==> src/rtl/levenshtein_pkg.sv <==
// Shared types and constants for the Levenshtein dictionary search engine.
package levenshtein_pkg;
  typedef enum logic [1:0] {
    READ_DICT = 2'd0,
    READ_VEC  = 2'd1,
    STEP      = 2'd2,
    DONE      = 2'd3
  } state_t;

  localparam logic [2:0] ADDR_CTRL      = 3'd0;
  localparam logic [2:0] ADDR_LENGTH    = 3'd1;
  localparam logic [2:0] ADDR_DISTANCE  = 3'd2;
  localparam logic [2:0] ADDR_THRESHOLD = 3'd3;
  localparam logic [2:0] ADDR_IDX_HI    = 3'd4;
  localparam logic [2:0] ADDR_IDX_LO    = 3'd5;
  localparam logic [2:0] ADDR_CNT_HI    = 3'd6;
  localparam logic [2:0] ADDR_CNT_LO    = 3'd7;

  localparam logic [7:0] END_OF_WORD = 8'hFE;
  localparam logic [7:0] END_OF_DICT = 8'hFF;

  localparam int CTRL_ENABLE_BIT = 0;
  localparam int CTRL_DONE_BIT   = 1;
  localparam int CTRL_ERROR_BIT  = 2;
endpackage

==> src/rtl/levenshtein_step.sv <==
// One column of the bit-parallel edit-distance recurrence (global alignment variant).
module levenshtein_step #(
  parameter int BITVECTOR_WIDTH = 16
) (
  input  logic [BITVECTOR_WIDTH-1:0] i_pm,
  input  logic [BITVECTOR_WIDTH-1:0] i_vp,
  input  logic [BITVECTOR_WIDTH-1:0] i_vn,
  input  logic [BITVECTOR_WIDTH-1:0] i_mask,
  output logic [BITVECTOR_WIDTH-1:0] o_vp_next,
  output logic [BITVECTOR_WIDTH-1:0] o_vn_next,
  output logic                       o_inc,
  output logic                       o_dec
);
  logic [BITVECTOR_WIDTH-1:0] w_x, w_d0, w_hp, w_hn, w_xh;

  assign w_x  = i_pm | i_vn;
  assign w_d0 = (((i_vp & w_x) + i_vp) ^ i_vp) | w_x;
  assign w_hn = i_vp & w_d0;
  assign w_hp = i_vn | ~(i_vp | w_d0);
  // The top row grows by one per text character, hence the forced carry-in.
  assign w_xh = (w_hp << 1) | BITVECTOR_WIDTH'(1);

  assign o_vn_next = w_xh & w_d0;
  assign o_vp_next = (w_hn << 1) | ~(w_xh | w_d0);
  assign o_inc     = |(w_hp & i_mask);
  assign o_dec     = |(w_hn & i_mask);
endmodule

==> src/rtl/levenshtein_engine.sv <==
// Streams a dictionary over Wishbone and tracks the closest word to the query.
// Optional LEVENSHTEIN_THRESHOLD_EN adds the THRESHOLD register and a match counter.
module levenshtein_engine
  import levenshtein_pkg::*;
#(
  parameter int MASTER_ADDR_WIDTH = 24,
  parameter int SLAVE_ADDR_WIDTH  = 24,
  parameter int BITVECTOR_WIDTH   = 16,
  parameter int DISTANCE_WIDTH    = 8,
  parameter int ID_WIDTH          = 16
) (
  input  logic                         clk_i,
  input  logic                         rst_i,
  output logic                         wbm_cyc_o,
  output logic                         wbm_stb_o,
  output logic [MASTER_ADDR_WIDTH-1:0] wbm_adr_o,
  output logic                         wbm_we_o,
  output logic [7:0]                   wbm_dat_o,
  input  logic                         wbm_ack_i,
  input  logic                         wbm_err_i,
  input  logic                         wbm_rty_i,
  input  logic [7:0]                   wbm_dat_i,
  input  logic                         wbs_cyc_i,
  input  logic                         wbs_stb_i,
  input  logic                         wbs_we_i,
  input  logic [SLAVE_ADDR_WIDTH-1:0]  wbs_adr_i,
  input  logic [7:0]                   wbs_dat_i,
  output logic                         wbs_ack_o,
  output logic                         wbs_err_o,
  output logic                         wbs_rty_o,
  output logic [7:0]                   wbs_dat_o
);
  localparam int BVW    = BITVECTOR_WIDTH;
  localparam int BYTES  = BVW / 8;
  localparam int BEAT_W = (BYTES > 1) ? $clog2(BYTES) : 1;

  state_t                       r_state, w_state_next;
  logic                         r_cyc, r_enable, r_done, r_error, r_wbs_ack;
  logic [7:0]                   r_length, r_char;
  logic [BEAT_W-1:0]            r_beat;
  logic [MASTER_ADDR_WIDTH-2:0] r_dict_address;
  logic [BVW-1:0]               r_pm, r_vp, r_vn;
  logic [DISTANCE_WIDTH-1:0]    r_d, r_best_distance;
  logic [ID_WIDTH-1:0]          r_idx, r_best_idx;

  logic                         w_slave_req, w_slave_wr, w_ctrl_wr, w_len_bad;
  logic                         w_m_ack, w_m_fail, w_last_beat, w_inc, w_dec;
  logic [BVW-1:0]               w_vp_init, w_mask, w_pm_shift, w_vp_next, w_vn_next;
  logic [DISTANCE_WIDTH-1:0]    w_len_d;
  logic [15:0]                  w_idx16;
  logic [7:0]                   w_rd_data;
  logic                         w_unused;

`ifdef LEVENSHTEIN_THRESHOLD_EN
  logic [7:0]  r_threshold;
  logic [15:0] r_cnt;
  logic        w_cnt_hit;
  assign w_cnt_hit = (32'(r_d) <= 32'(r_threshold));
`endif

  assign w_slave_req = wbs_cyc_i & wbs_stb_i & ~r_wbs_ack;
  assign w_slave_wr  = w_slave_req & wbs_we_i;
  assign w_ctrl_wr   = w_slave_wr & (wbs_adr_i[2:0] == ADDR_CTRL);
  assign w_len_bad   = (r_length == 8'd0) || (32'(r_length) > BVW);
  assign w_m_ack     = r_cyc & wbm_ack_i;
  assign w_m_fail    = r_cyc & (wbm_err_i | wbm_rty_i);
  assign w_last_beat = (r_beat == BEAT_W'(BYTES - 1));
  assign w_len_d     = DISTANCE_WIDTH'(r_length);
  assign w_pm_shift  = (r_pm << 8) | BVW'(wbm_dat_i);
  assign w_idx16     = 16'(r_best_idx);
  assign w_unused    = ^wbs_adr_i[SLAVE_ADDR_WIDTH-1:3];

  for (genvar gi = 0; gi < BVW; gi++) begin : g_bits
    assign w_vp_init[gi] = (32'(r_length) > gi);
    assign w_mask[gi]    = (32'(r_length) == gi + 1);
  end

  levenshtein_step #(.BITVECTOR_WIDTH(BVW)) u_step (
    .i_pm(r_pm), .i_vp(r_vp), .i_vn(r_vn), .i_mask(w_mask),
    .o_vp_next(w_vp_next), .o_vn_next(w_vn_next), .o_inc(w_inc), .o_dec(w_dec)
  );

  assign wbm_cyc_o = r_cyc;
  assign wbm_stb_o = r_cyc;
  assign wbm_we_o  = 1'b0;
  assign wbm_dat_o = 8'h00;
  // Vector addresses have a zero MSB through zero-extension of {char, beat}.
  assign wbm_adr_o = (r_state == READ_DICT) ? {1'b1, r_dict_address}
                                            : MASTER_ADDR_WIDTH'({r_char, r_beat});
  assign wbs_ack_o = r_wbs_ack;
  assign wbs_err_o = 1'b0;
  assign wbs_rty_o = 1'b0;
  assign wbs_dat_o = w_rd_data;

  always_comb begin
    w_state_next = r_state;
    if (w_ctrl_wr) w_state_next = READ_DICT;
    else if (w_m_fail) w_state_next = DONE;
    else begin
      case (r_state)
        READ_DICT: if (w_m_ack) begin
          if (wbm_dat_i == END_OF_DICT) w_state_next = DONE;
          else if (wbm_dat_i != END_OF_WORD) w_state_next = READ_VEC;
        end
        READ_VEC:  if (w_m_ack && w_last_beat) w_state_next = STEP;
        STEP:      w_state_next = READ_DICT;
        default:   w_state_next = r_state;
      endcase
    end
  end

  always_ff @(posedge clk_i or posedge rst_i) begin
    if (rst_i) r_state <= READ_DICT;
    else       r_state <= w_state_next;
  end

  always_ff @(posedge clk_i or posedge rst_i) begin
    if (rst_i) begin
      r_cyc <= 1'b0; r_enable <= 1'b0; r_done <= 1'b0; r_error <= 1'b0; r_wbs_ack <= 1'b0;
      r_length <= '0; r_char <= '0; r_beat <= '0; r_dict_address <= '0;
      r_pm <= '0; r_vp <= '0; r_vn <= '0; r_d <= '0; r_best_distance <= '1;
      r_idx <= '0; r_best_idx <= '0;
`ifdef LEVENSHTEIN_THRESHOLD_EN
      r_threshold <= '0; r_cnt <= '0;
`endif
    end else begin
      r_wbs_ack <= w_slave_req;
      if (w_slave_wr && wbs_adr_i[2:0] == ADDR_LENGTH) r_length <= wbs_dat_i;
`ifdef LEVENSHTEIN_THRESHOLD_EN
      if (w_slave_wr && wbs_adr_i[2:0] == ADDR_THRESHOLD) r_threshold <= wbs_dat_i;
`endif
      // A CTRL write outranks any master termination arriving on the same edge.
      if (w_ctrl_wr) begin
        r_cyc <= 1'b0; r_done <= 1'b0; r_idx <= '0; r_best_idx <= '0;
        r_best_distance <= '1; r_d <= w_len_d; r_vp <= w_vp_init; r_vn <= '0;
        r_dict_address <= '0;
        r_enable <= wbs_dat_i[CTRL_ENABLE_BIT] & ~w_len_bad;
        r_error  <= wbs_dat_i[CTRL_ENABLE_BIT] & w_len_bad;
`ifdef LEVENSHTEIN_THRESHOLD_EN
        r_cnt <= '0;
`endif
      end else if (w_m_fail) begin
        r_cyc <= 1'b0; r_enable <= 1'b0; r_error <= 1'b1;
      end else if (w_m_ack) begin
        r_cyc <= 1'b0;
        case (r_state)
          READ_DICT: begin
            r_dict_address <= r_dict_address + (MASTER_ADDR_WIDTH-1)'(1);
            if (wbm_dat_i == END_OF_DICT) begin
              r_enable <= 1'b0; r_done <= 1'b1;
            end else if (wbm_dat_i == END_OF_WORD) begin
              if (r_d < r_best_distance) begin
                r_best_distance <= r_d; r_best_idx <= r_idx;
              end
`ifdef LEVENSHTEIN_THRESHOLD_EN
              if (w_cnt_hit && r_cnt != 16'hFFFF) r_cnt <= r_cnt + 16'd1;
`endif
              r_idx <= r_idx + ID_WIDTH'(1);
              r_d <= w_len_d; r_vp <= w_vp_init; r_vn <= '0;
            end else begin
              r_char <= wbm_dat_i; r_beat <= '0;
            end
          end
          READ_VEC: begin
            r_pm <= w_pm_shift; r_beat <= r_beat + BEAT_W'(1);
          end
          default: ;
        endcase
      end else if (r_state == STEP) begin
        r_vp <= w_vp_next; r_vn <= w_vn_next;
        if (w_inc && r_d != '1) r_d <= r_d + DISTANCE_WIDTH'(1);
        else if (w_dec && r_d != '0) r_d <= r_d - DISTANCE_WIDTH'(1);
      end else if (r_enable && !r_cyc && (r_state == READ_DICT || r_state == READ_VEC)) begin
        r_cyc <= 1'b1;
      end
    end
  end

  always_comb begin
    w_rd_data = 8'h00;
    case (wbs_adr_i[2:0])
      ADDR_CTRL: begin
        w_rd_data[CTRL_ENABLE_BIT] = r_enable;
        w_rd_data[CTRL_DONE_BIT]   = r_done;
        w_rd_data[CTRL_ERROR_BIT]  = r_error;
      end
      ADDR_LENGTH:    w_rd_data = r_length;
      ADDR_DISTANCE:  w_rd_data = 8'(r_best_distance);
      ADDR_IDX_HI:    w_rd_data = w_idx16[15:8];
      ADDR_IDX_LO:    w_rd_data = w_idx16[7:0];
`ifdef LEVENSHTEIN_THRESHOLD_EN
      ADDR_THRESHOLD: w_rd_data = r_threshold;
      ADDR_CNT_HI:    w_rd_data = r_cnt[15:8];
      ADDR_CNT_LO:    w_rd_data = r_cnt[7:0];
`endif
      default:        w_rd_data = 8'h00;
    endcase
  end
endmodule

==> config.mk <==
export PLATFORM = asap7
export DESIGN_NAME = levenshtein_engine
export DESIGN_NICKNAME = d
export VERILOG_FILES = /design/src/rtl/levenshtein_pkg.sv /design/src/rtl/levenshtein_step.sv /design/src/rtl/levenshtein_engine.sv
export SDC_FILE = /design/constraint.sdc
export NUM_CORES = 1
export LEC_CHECK = 0
export BUFFER_PORTS_ARGS = -buffer_cell BUFx4_ASAP7_75t_R
export CAP_MARGIN = 20
export CORE_ASPECT_RATIO = 0.6
export CORE_MARGIN = 1
export CORE_UTILIZATION = 51
export CORNER = TC
export CTS_CLUSTER_SIZE = 14
export DETAILED_ROUTE_END_ITERATION = 12
export HOLD_SLACK_MARGIN = 8.0
export PLACE_DENSITY = 0.72
export SYNTH_ARGS = -nofsm -noshare
export SYNTH_HDL_FRONTEND = slang
export SYNTH_SLANG_ARGS = --single-unit
==> constraint.sdc <==
# times in ps, capacitances in fF
create_clock -name clk_i -period 960 [get_ports clk_i]
set_clock_uncertainty 15 [all_clocks]
set_input_delay 288 -clock clk_i [delete_from_list [all_inputs] [get_ports clk_i]]
set_output_delay 288 -clock clk_i [all_outputs]
set_load 1 [all_outputs]
==> out/metrics.csv, run 1 <==
stage,metric,value,unit
drt,Final ANT Viol Nets,0,
pwr,Leakage,121.0,nW
drt,first drt pass iteration count,4,
placement,Port Buffer Count,61,
synthesis,"Seq/Total Area, Yosys",39.21,%
min_path,hold_sp,r_best_idx[0],
floorplan,core area,263.6,um2
cts,worst skew pair latency,90,ps
final_layout,Synth-to-Final Area Change,11.02,%
final_layout,Final #Nets,1222,
cts,CTS sink count,143,
timing,final setup vio count,0,
placement,GPL Wtd Cong,0.6193,
floorplan,Ports,94,
global_route,first-pass GRT wire length,4958,um
floorplan,row cnt,46,
pwr,clock power share,25.3,%
timing,Hold Slack,42.41,ps
final_layout,Inserted Diodes,0,
cts,CTS resizes,0,
timing,period utilization,81.77,%
synthesis,ys flop type,DFFASRHQNx1,
pwr,Worst VDD drop,2.025,mV
worst_setup_path,Worst Path Required,657,ps
synthesis,"FFs w/ async S/R, synth",100.0,%
global_route,largest net degree at the start of global routing,78,
synthesis,Netlist cell types,51,
timing,Slew headroom,26.20,%
synthesis,Synth Warn #,1,
worst_setup_path,crit path launch type,input port,
timing,Worst Max-Slew Pin Slew,236.2,ps
cts,CTS tree,done,
worst_setup_path,"setup slack, reg-to-reg",327,ps
outcome,outcome,finished clean,
floorplan,Die H,14.75,um
placement,Post-DP HPWL,2417,um
global_route,vias in the first global route,9004,
final_layout,Finished Cell Area,153.5,um2
final_layout,FILL cells,1423,
pwr,P_int,0.4093,mW
placement,placed cells,1246,
synthesis,cells after synthesis,1005,
cts,H-tree levels,4,
drt,drt drc,0,
synthesis,Seq cells post-synth,143,
min_path,worst min path class,reg2reg,
drt,DRT iter0 DRCs,335,
floorplan,die width,23.26,um
timing,RSZ-0062 raised after global routing,false,
synthesis,synthesized cell area,138.2,um2
pwr,Net Sw Frac,37.13,%
pwr,total power draw,0.6513,mW
synthesis,synth top area cells,"DFFASRHQNx1 39%, NAND2x1 5.7%, AO21x1 4.6%",
worst_setup_path,arrival time worst endpoint,482,ps
cts,clock-pin slew on the worst setup and hold paths,16,ps
pwr,Comb pwr share,32.3,%
drt,WL final,3272,um
synthesis,Post-Syn Area per Cell,0.1376,um2
floorplan,die area,343.1,um2
timing,setup TNS,0,ps
worst_setup_path,worst r2r src,r_length[2],
timing,Final Hold Viols,0,
cts,CTS buffer count,17,
cts,Root Driver,BUFx4,
timing,f_max,1.274,GHz
global_route,grt ovf,0,
timing,fin. max-slew vios,0,
worst_setup_path,endpoint type of the worst setup path,output pin,
drt,via count,10810,
worst_setup_path,critical path type,in2out,
synthesis,"area leader, netlist",DFFASRHQNx1,
pwr,Net Sw Power,0.2419,mW
job,max-cap check violation count,0,
timing,Tmin final,785.0,ps
cts,CTS Hold Buffers Added,0,
synthesis,Synth top area share,39.21,%
final_layout,fin cells,1277,
worst_setup_path,largest fanout on the critical path,12,
final_layout,share of layout cells above drive strength 1,27.26,%
worst_setup_path,CP startpoint,wbs_adr_i[2],
drt,WL/cell,2.562,um
cts,Clock Path Buffers,2,
drt,Vias/cell,8.462,
pwr,cell area power density,4243,nW/um2
floorplan,Starting Density,52.45,%
pwr,sequential share of power,42.4,%
cts,Post-CTS Setup Bufs,0,
global_route,gr usage total,11.65,%
placement,Placed Area,148.6,um2
-- power groups by stage --
stage,registers [mW],logic [mW],clock network [mW]
5_1_grt,0.279,0.220,0.173
3_5_place_dp,0.277,0.208,0
3_3_place_gp,0.277,0.206,0
6_report,0.276,0.210,0.165
4_1_cts,0.274,0.208,0.166
2_1_floorplan,0.256,0.192,0
-- area by class of cell --
cell class	count	area (um2)	area share, %
Multi-Input combinational cell	724	75.17	48.98
Sequential cell	143	54.21	35.32
Tie cell	154	6.736	4.389
Timing Repair Buffer	66	6.721	4.379
Clock buffer	23	4.243	2.764
Inverter	67	3.047	1.985
Tap cell	92	2.683	1.748
Clock inverter	8	0.6707	0.4370
-- placed cells by master (no fill, tap or decap), drive strengths merged, types with 47 or more instances in the layout --
cell and count:
INV 75, BUF 89, AND3 72, TIEHI 143, OA21 56, DFFASRHQN 143
OR3 47, AND2 58, AO21 75, NAND2 91
-- cells in the mapped netlist, types with 2 or more instances --
master / n
AOI211x1: 2
OR3x1: 46
BUFx3: 9
AND2x2: 57
OA21x2: 56
DFFASRHQNx1: 143
OAI22x1: 27
INVx1: 65
AO21x1: 73
AO32x1: 12
OR4x2: 2
XOR2x2: 11
AND4x1: 19
XNOR2x1: 2
OA211x2: 22
AOI221x1: 3
AO21x2: 2
BUFx6f: 4
AND4x2: 2
OA222x2: 3
AND3x1: 71
BUFx2: 52
OR2x2: 36
OA22x2: 9
AOI21x1: 27
OAI21x1: 36
NAND2x1: 90
BUFx4f: 3
XNOR2x2: 5
NAND3x1: 2
OR5x1: 8
NOR2x1: 28
AOI22x1: 18
OR4x1: 28
OA31x2: 3
AND5x1: 3
MAJx2: 8
AO221x1: 5
-- sequential cells by signal, summed over array words and instances, names as in the netlist, 2 cells and up --
register         cells
r_dict_address      23
r_best_idx          16
r_idx               16
r_pm                16
r_vn                16
r_vp                16
r_best_distance      8
r_char               8
r_d                  8
r_length             8
r_state              2
-- metrics by stage --
stage / util (%) / worst slack, ps
after global routing: 58.23 / 170.1
after CTS: 58.23 / 180.4
after detailed placement: 56.37 / 182.1
final: 58.23 / 175.0
after global placement: 56.37 / 181.6
after floorplan: - / 100.9
-- logic make-up (layout without fill, tap and decap cells) --
family | after synthesis | count (layout) | synth area share, %
other | 2 | 154 | 0.06328
and+or+nand+nor | 397 | 397 | 26.17
xor gates and xnor gates | 18 | 18 | 2.109
DFF | 143 | 143 | 39.21
adders and majority gates | 9 | 9 | 0.9070
buffers and inverters | 136 | 164 | 6.349
AOI/OAI and AO/OA | 300 | 300 | 25.20
-- worst paths after layout --
path                                endpoint  cells past startpoint
setup / recovery                wbs_dat_o[1]                      6
hold / removal                 r_best_idx[0]                      1
setup reg to reg                      r_d[2]                     15
hold reg to reg                r_best_idx[0]                      1
max in group asynchronous  r_dict_address[6]                      3
min in group asynchronous           r_idx[2]                      2
-- per-layer routing --
metal  vias to the layer above  routed length (um)  global-route usage, %
M1                        3760                   -                      -
M7                           -                   0                      0
M3                         978                1315                  18.31
M6                           0                   0                      0
M2                        6010                1311                  32.02
M5                           2                  50                  1.997
M4                          56                 595                  5.476
-- worst max-delay path, stage by stage --
cell,delay (ps)
BUFx4,29
INVx1,35
NAND2x1,35
OA222x2,44
OAI22x1,13
BUFx4,33
Note: power is estimated with default switching activity, not from simulation.
==> run 2, diff against run 1 <==
PLACE_DENSITY = 0.74   (was 0.72)
clock period = 700 ps   (was 960 ps; I/O delays follow)
==> run 2 against run 1 <==
  * Flip-flop and latch count stayed put
  * Register-to-register slack worse by 220 ps
  * First-iteration DRC count grew 19%
  * Power grew 39%
  * Hold slack got worse by 1.3 ps
  * Count of clock-buffer cells in the layout increased by 1
  * Design area up 0.84%
==> out/metrics.csv, run 2 (synthesized netlist as in run 1, its figures left out) <==
stage,metric,value,unit,change
outcome,outcome,finished clean,,
final_layout,Top reg by flops,r_dict_address,,
worst_setup_path,Worst path most repeated cell,BUFx4,,
final_layout,max reg flops,23,,unchanged
timing,setup TNS,0,ps,unchanged
worst_setup_path,arrival time worst endpoint,409,ps,-73 ps
pwr,Leakage,123.6,nW,+2.1%
floorplan,die width,23.26,um,unchanged
timing,period utilization,90.63,%,
drt,M2 WL,1338,um,+2.1%
cts,CTS Hold Buffers Added,0,,unchanged
global_route,gr usage total,11.84,%,+0.18 points
final_layout,share of layout cells above drive strength 1,27.93,%,+0.67 points
drt,DRT iter0 DRCs,397,,+19%
timing,Final Hold Viols,0,,unchanged
final_layout,Multi-input gate area,75.17,um2,unchanged
placement,Post-DP HPWL,2464,um,+2.0%
timing,Hold Slack,41.10,ps,-1.311 ps
final_layout,FILL cells,1387,,-2.5%
cts,Clock Path Buffers,2,,unchanged
drt,WL M3,1283,um,-2.4%
drt,Vias/cell,8.411,,-0.61%
floorplan,Starting Density,52.45,%,unchanged
global_route,largest net degree at the start of global routing,87,,+12%
worst_setup_path,worst r2r src,r_length[2],,
drt,Final ANT Viol Nets,0,,unchanged
job,max-cap check violation count,0,,unchanged
worst_setup_path,CP startpoint,wbs_adr_i[2],,
drt,M4 wire len,627,um,+5.4%
cts,clock-pin slew on the worst setup and hold paths,16,ps,about the same
timing,Worst Max-Slew Pin Slew,164.3,ps,-71.89 ps
pwr,total power draw,0.9035,mW,+39%
placement,GPL Wtd Cong,0.6341,,+2.4%
cts,CTS resizes,0,,unchanged
final_layout,"commonest non-fill, non-tap cells in the layout","143 x DFFASRHQNx1, 143 x TIEHIx1, 90 x NAND2x1, 73 x AO21x1, 71 x AND3x1",,
cts,Post-CTS Setup Bufs,0,,unchanged
drt,drt drc,0,,unchanged
timing,f_max,1.576,GHz,
worst_setup_path,critical path's slowest cell,OA222x2,,
worst_setup_path,endpoint type of the worst setup path,output pin,,
cts,CTS sink count,143,,unchanged
worst_setup_path,Worst Path Required,475,ps,-182 ps
floorplan,core area,263.6,um2,unchanged
timing,Slew headroom,48.67,%,+22 points
timing,RSZ-0062 raised after global routing,false,,
worst_setup_path,critical path type,in2out,,
timing,final setup vio count,0,,unchanged
cts,Root Driver,BUFx4,,
placement,placed cells,1256,,+0.80%
cts,CTS tree,done,,
cts,H-tree levels,4,,unchanged
min_path,worst min path class,reg2reg,,
worst_setup_path,CP max stage delay,45,ps,about the same
timing,Tmin final,634.4,ps,
pwr,Worst VDD drop,3.135,mV,+55%
drt,WL/cell,2.563,um,about the same
floorplan,Die H,14.75,um,unchanged
floorplan,Ports,94,,unchanged
drt,highest metal used,M5,,
timing,fin. max-slew vios,0,,unchanged
worst_setup_path,crit path launch type,input port,,
drt,WL final,3301,um,+0.89%
floorplan,row cnt,46,,unchanged
final_layout,Reg area,54.21,um2,unchanged
global_route,vias in the first global route,9179,,+1.9%
cts,CTS buffer count,17,,unchanged
floorplan,die area,343.1,um2,unchanged
cts,worst skew pair latency,88,ps,-2 ps
drt,via count,10830,,+0.25%
final_layout,Final #Nets,1232,,+0.82%
global_route,grt ovf,0,,unchanged
drt,first drt pass iteration count,4,,unchanged
placement,Port Buffer Count,61,,unchanged
final_layout,Synth-to-Final Area Change,11.95,%,
pwr,cell area power density,5838,nW/um2,+38%
min_path,hold_sp,r_best_idx[4],,
final_layout,Inserted Diodes,0,,unchanged
global_route,first-pass GRT wire length,5057,um,+2.0%
worst_setup_path,largest fanout on the critical path,12,,unchanged
final_layout,fin cells,1288,,+0.86%
worst_setup_path,crit-path cells,BUFx4 -> INVx1 -> NAND2x1 -> OA222x2 -> OAI22x1 -> BUFx4,,
final_layout,Final Util,58.72,%,+0.49 points
run 2: changes by cell type in the layout (fill, tap and decap cells not counted):
cell,change
BUFx2,-1
INVx6,-1
BUFx6f,+1
BUFx8,+2
BUFx3,+8
BUFx10,+1
INVx3,+1
run 2: path summary, 6_finish.rpt:
path / cells after the start / slack (ps) / endpoint
setup / recovery: 6 / 66 / wbs_dat_o[0]
hold / removal: 1 / 41 / r_best_idx[4]
setup reg to reg: 15 / 106 / r_d[2]
hold reg to reg: 1 / 41 / r_best_idx[4]
max in group asynchronous: 3 / 377 / r_dict_address[3]
min in group asynchronous: 2 / 145 / r_idx[3]
run 2: final cells by class:
cell class,instances,area share (%)
tie cells,154,4.352
clock buffers,24,2.920
clock inverters,8,0.4051
well taps,92,1.733
inverters,67,1.969
flip-flops and latches,143,35.03
multi-input cells,724,48.57
repair buffers,76,5.021
run 2: critical path: cells and delay by family:
family | cells | cell delay, ps
simple gates | 1 | 36
buf+inv | 3 | 99
compound gates | 2 | 59
run 2: metrics by stage:
stage | worst slack (ps) | area [um2]
6_report | 65.60 | 154.8
5_1_grt | 60.86 | 154.8
4_1_cts | 73.36 | 154.8
3_5_place_dp | 46.86 | 149.6
3_3_place_gp | 51.92 | 149.6
2_1_floorplan | 74.44 | 144.9
run 2: where the power goes:
group / internal [mW] / switching [mW] / leakage [nW]
clock network: 0.135 / 0.0982 / 7.29
registers: 0.286 / 0.0916 / 26.4
logic: 0.150 / 0.143 / 89.9
total: 0.570 / 0.333 / 124
run 2: routing by layer:
| metal | GRT usage, % | up-vias |
|---|---|---|
| M1 | - | 3781 |
| M2 | 32.56 | 5988 |
| M3 | 18.00 | 990 |
| M4 | 6.433 | 74 |
| M5 | 1.875 | 0 |
| M6 | 0 | 0 |
| M7 | 0 | - |
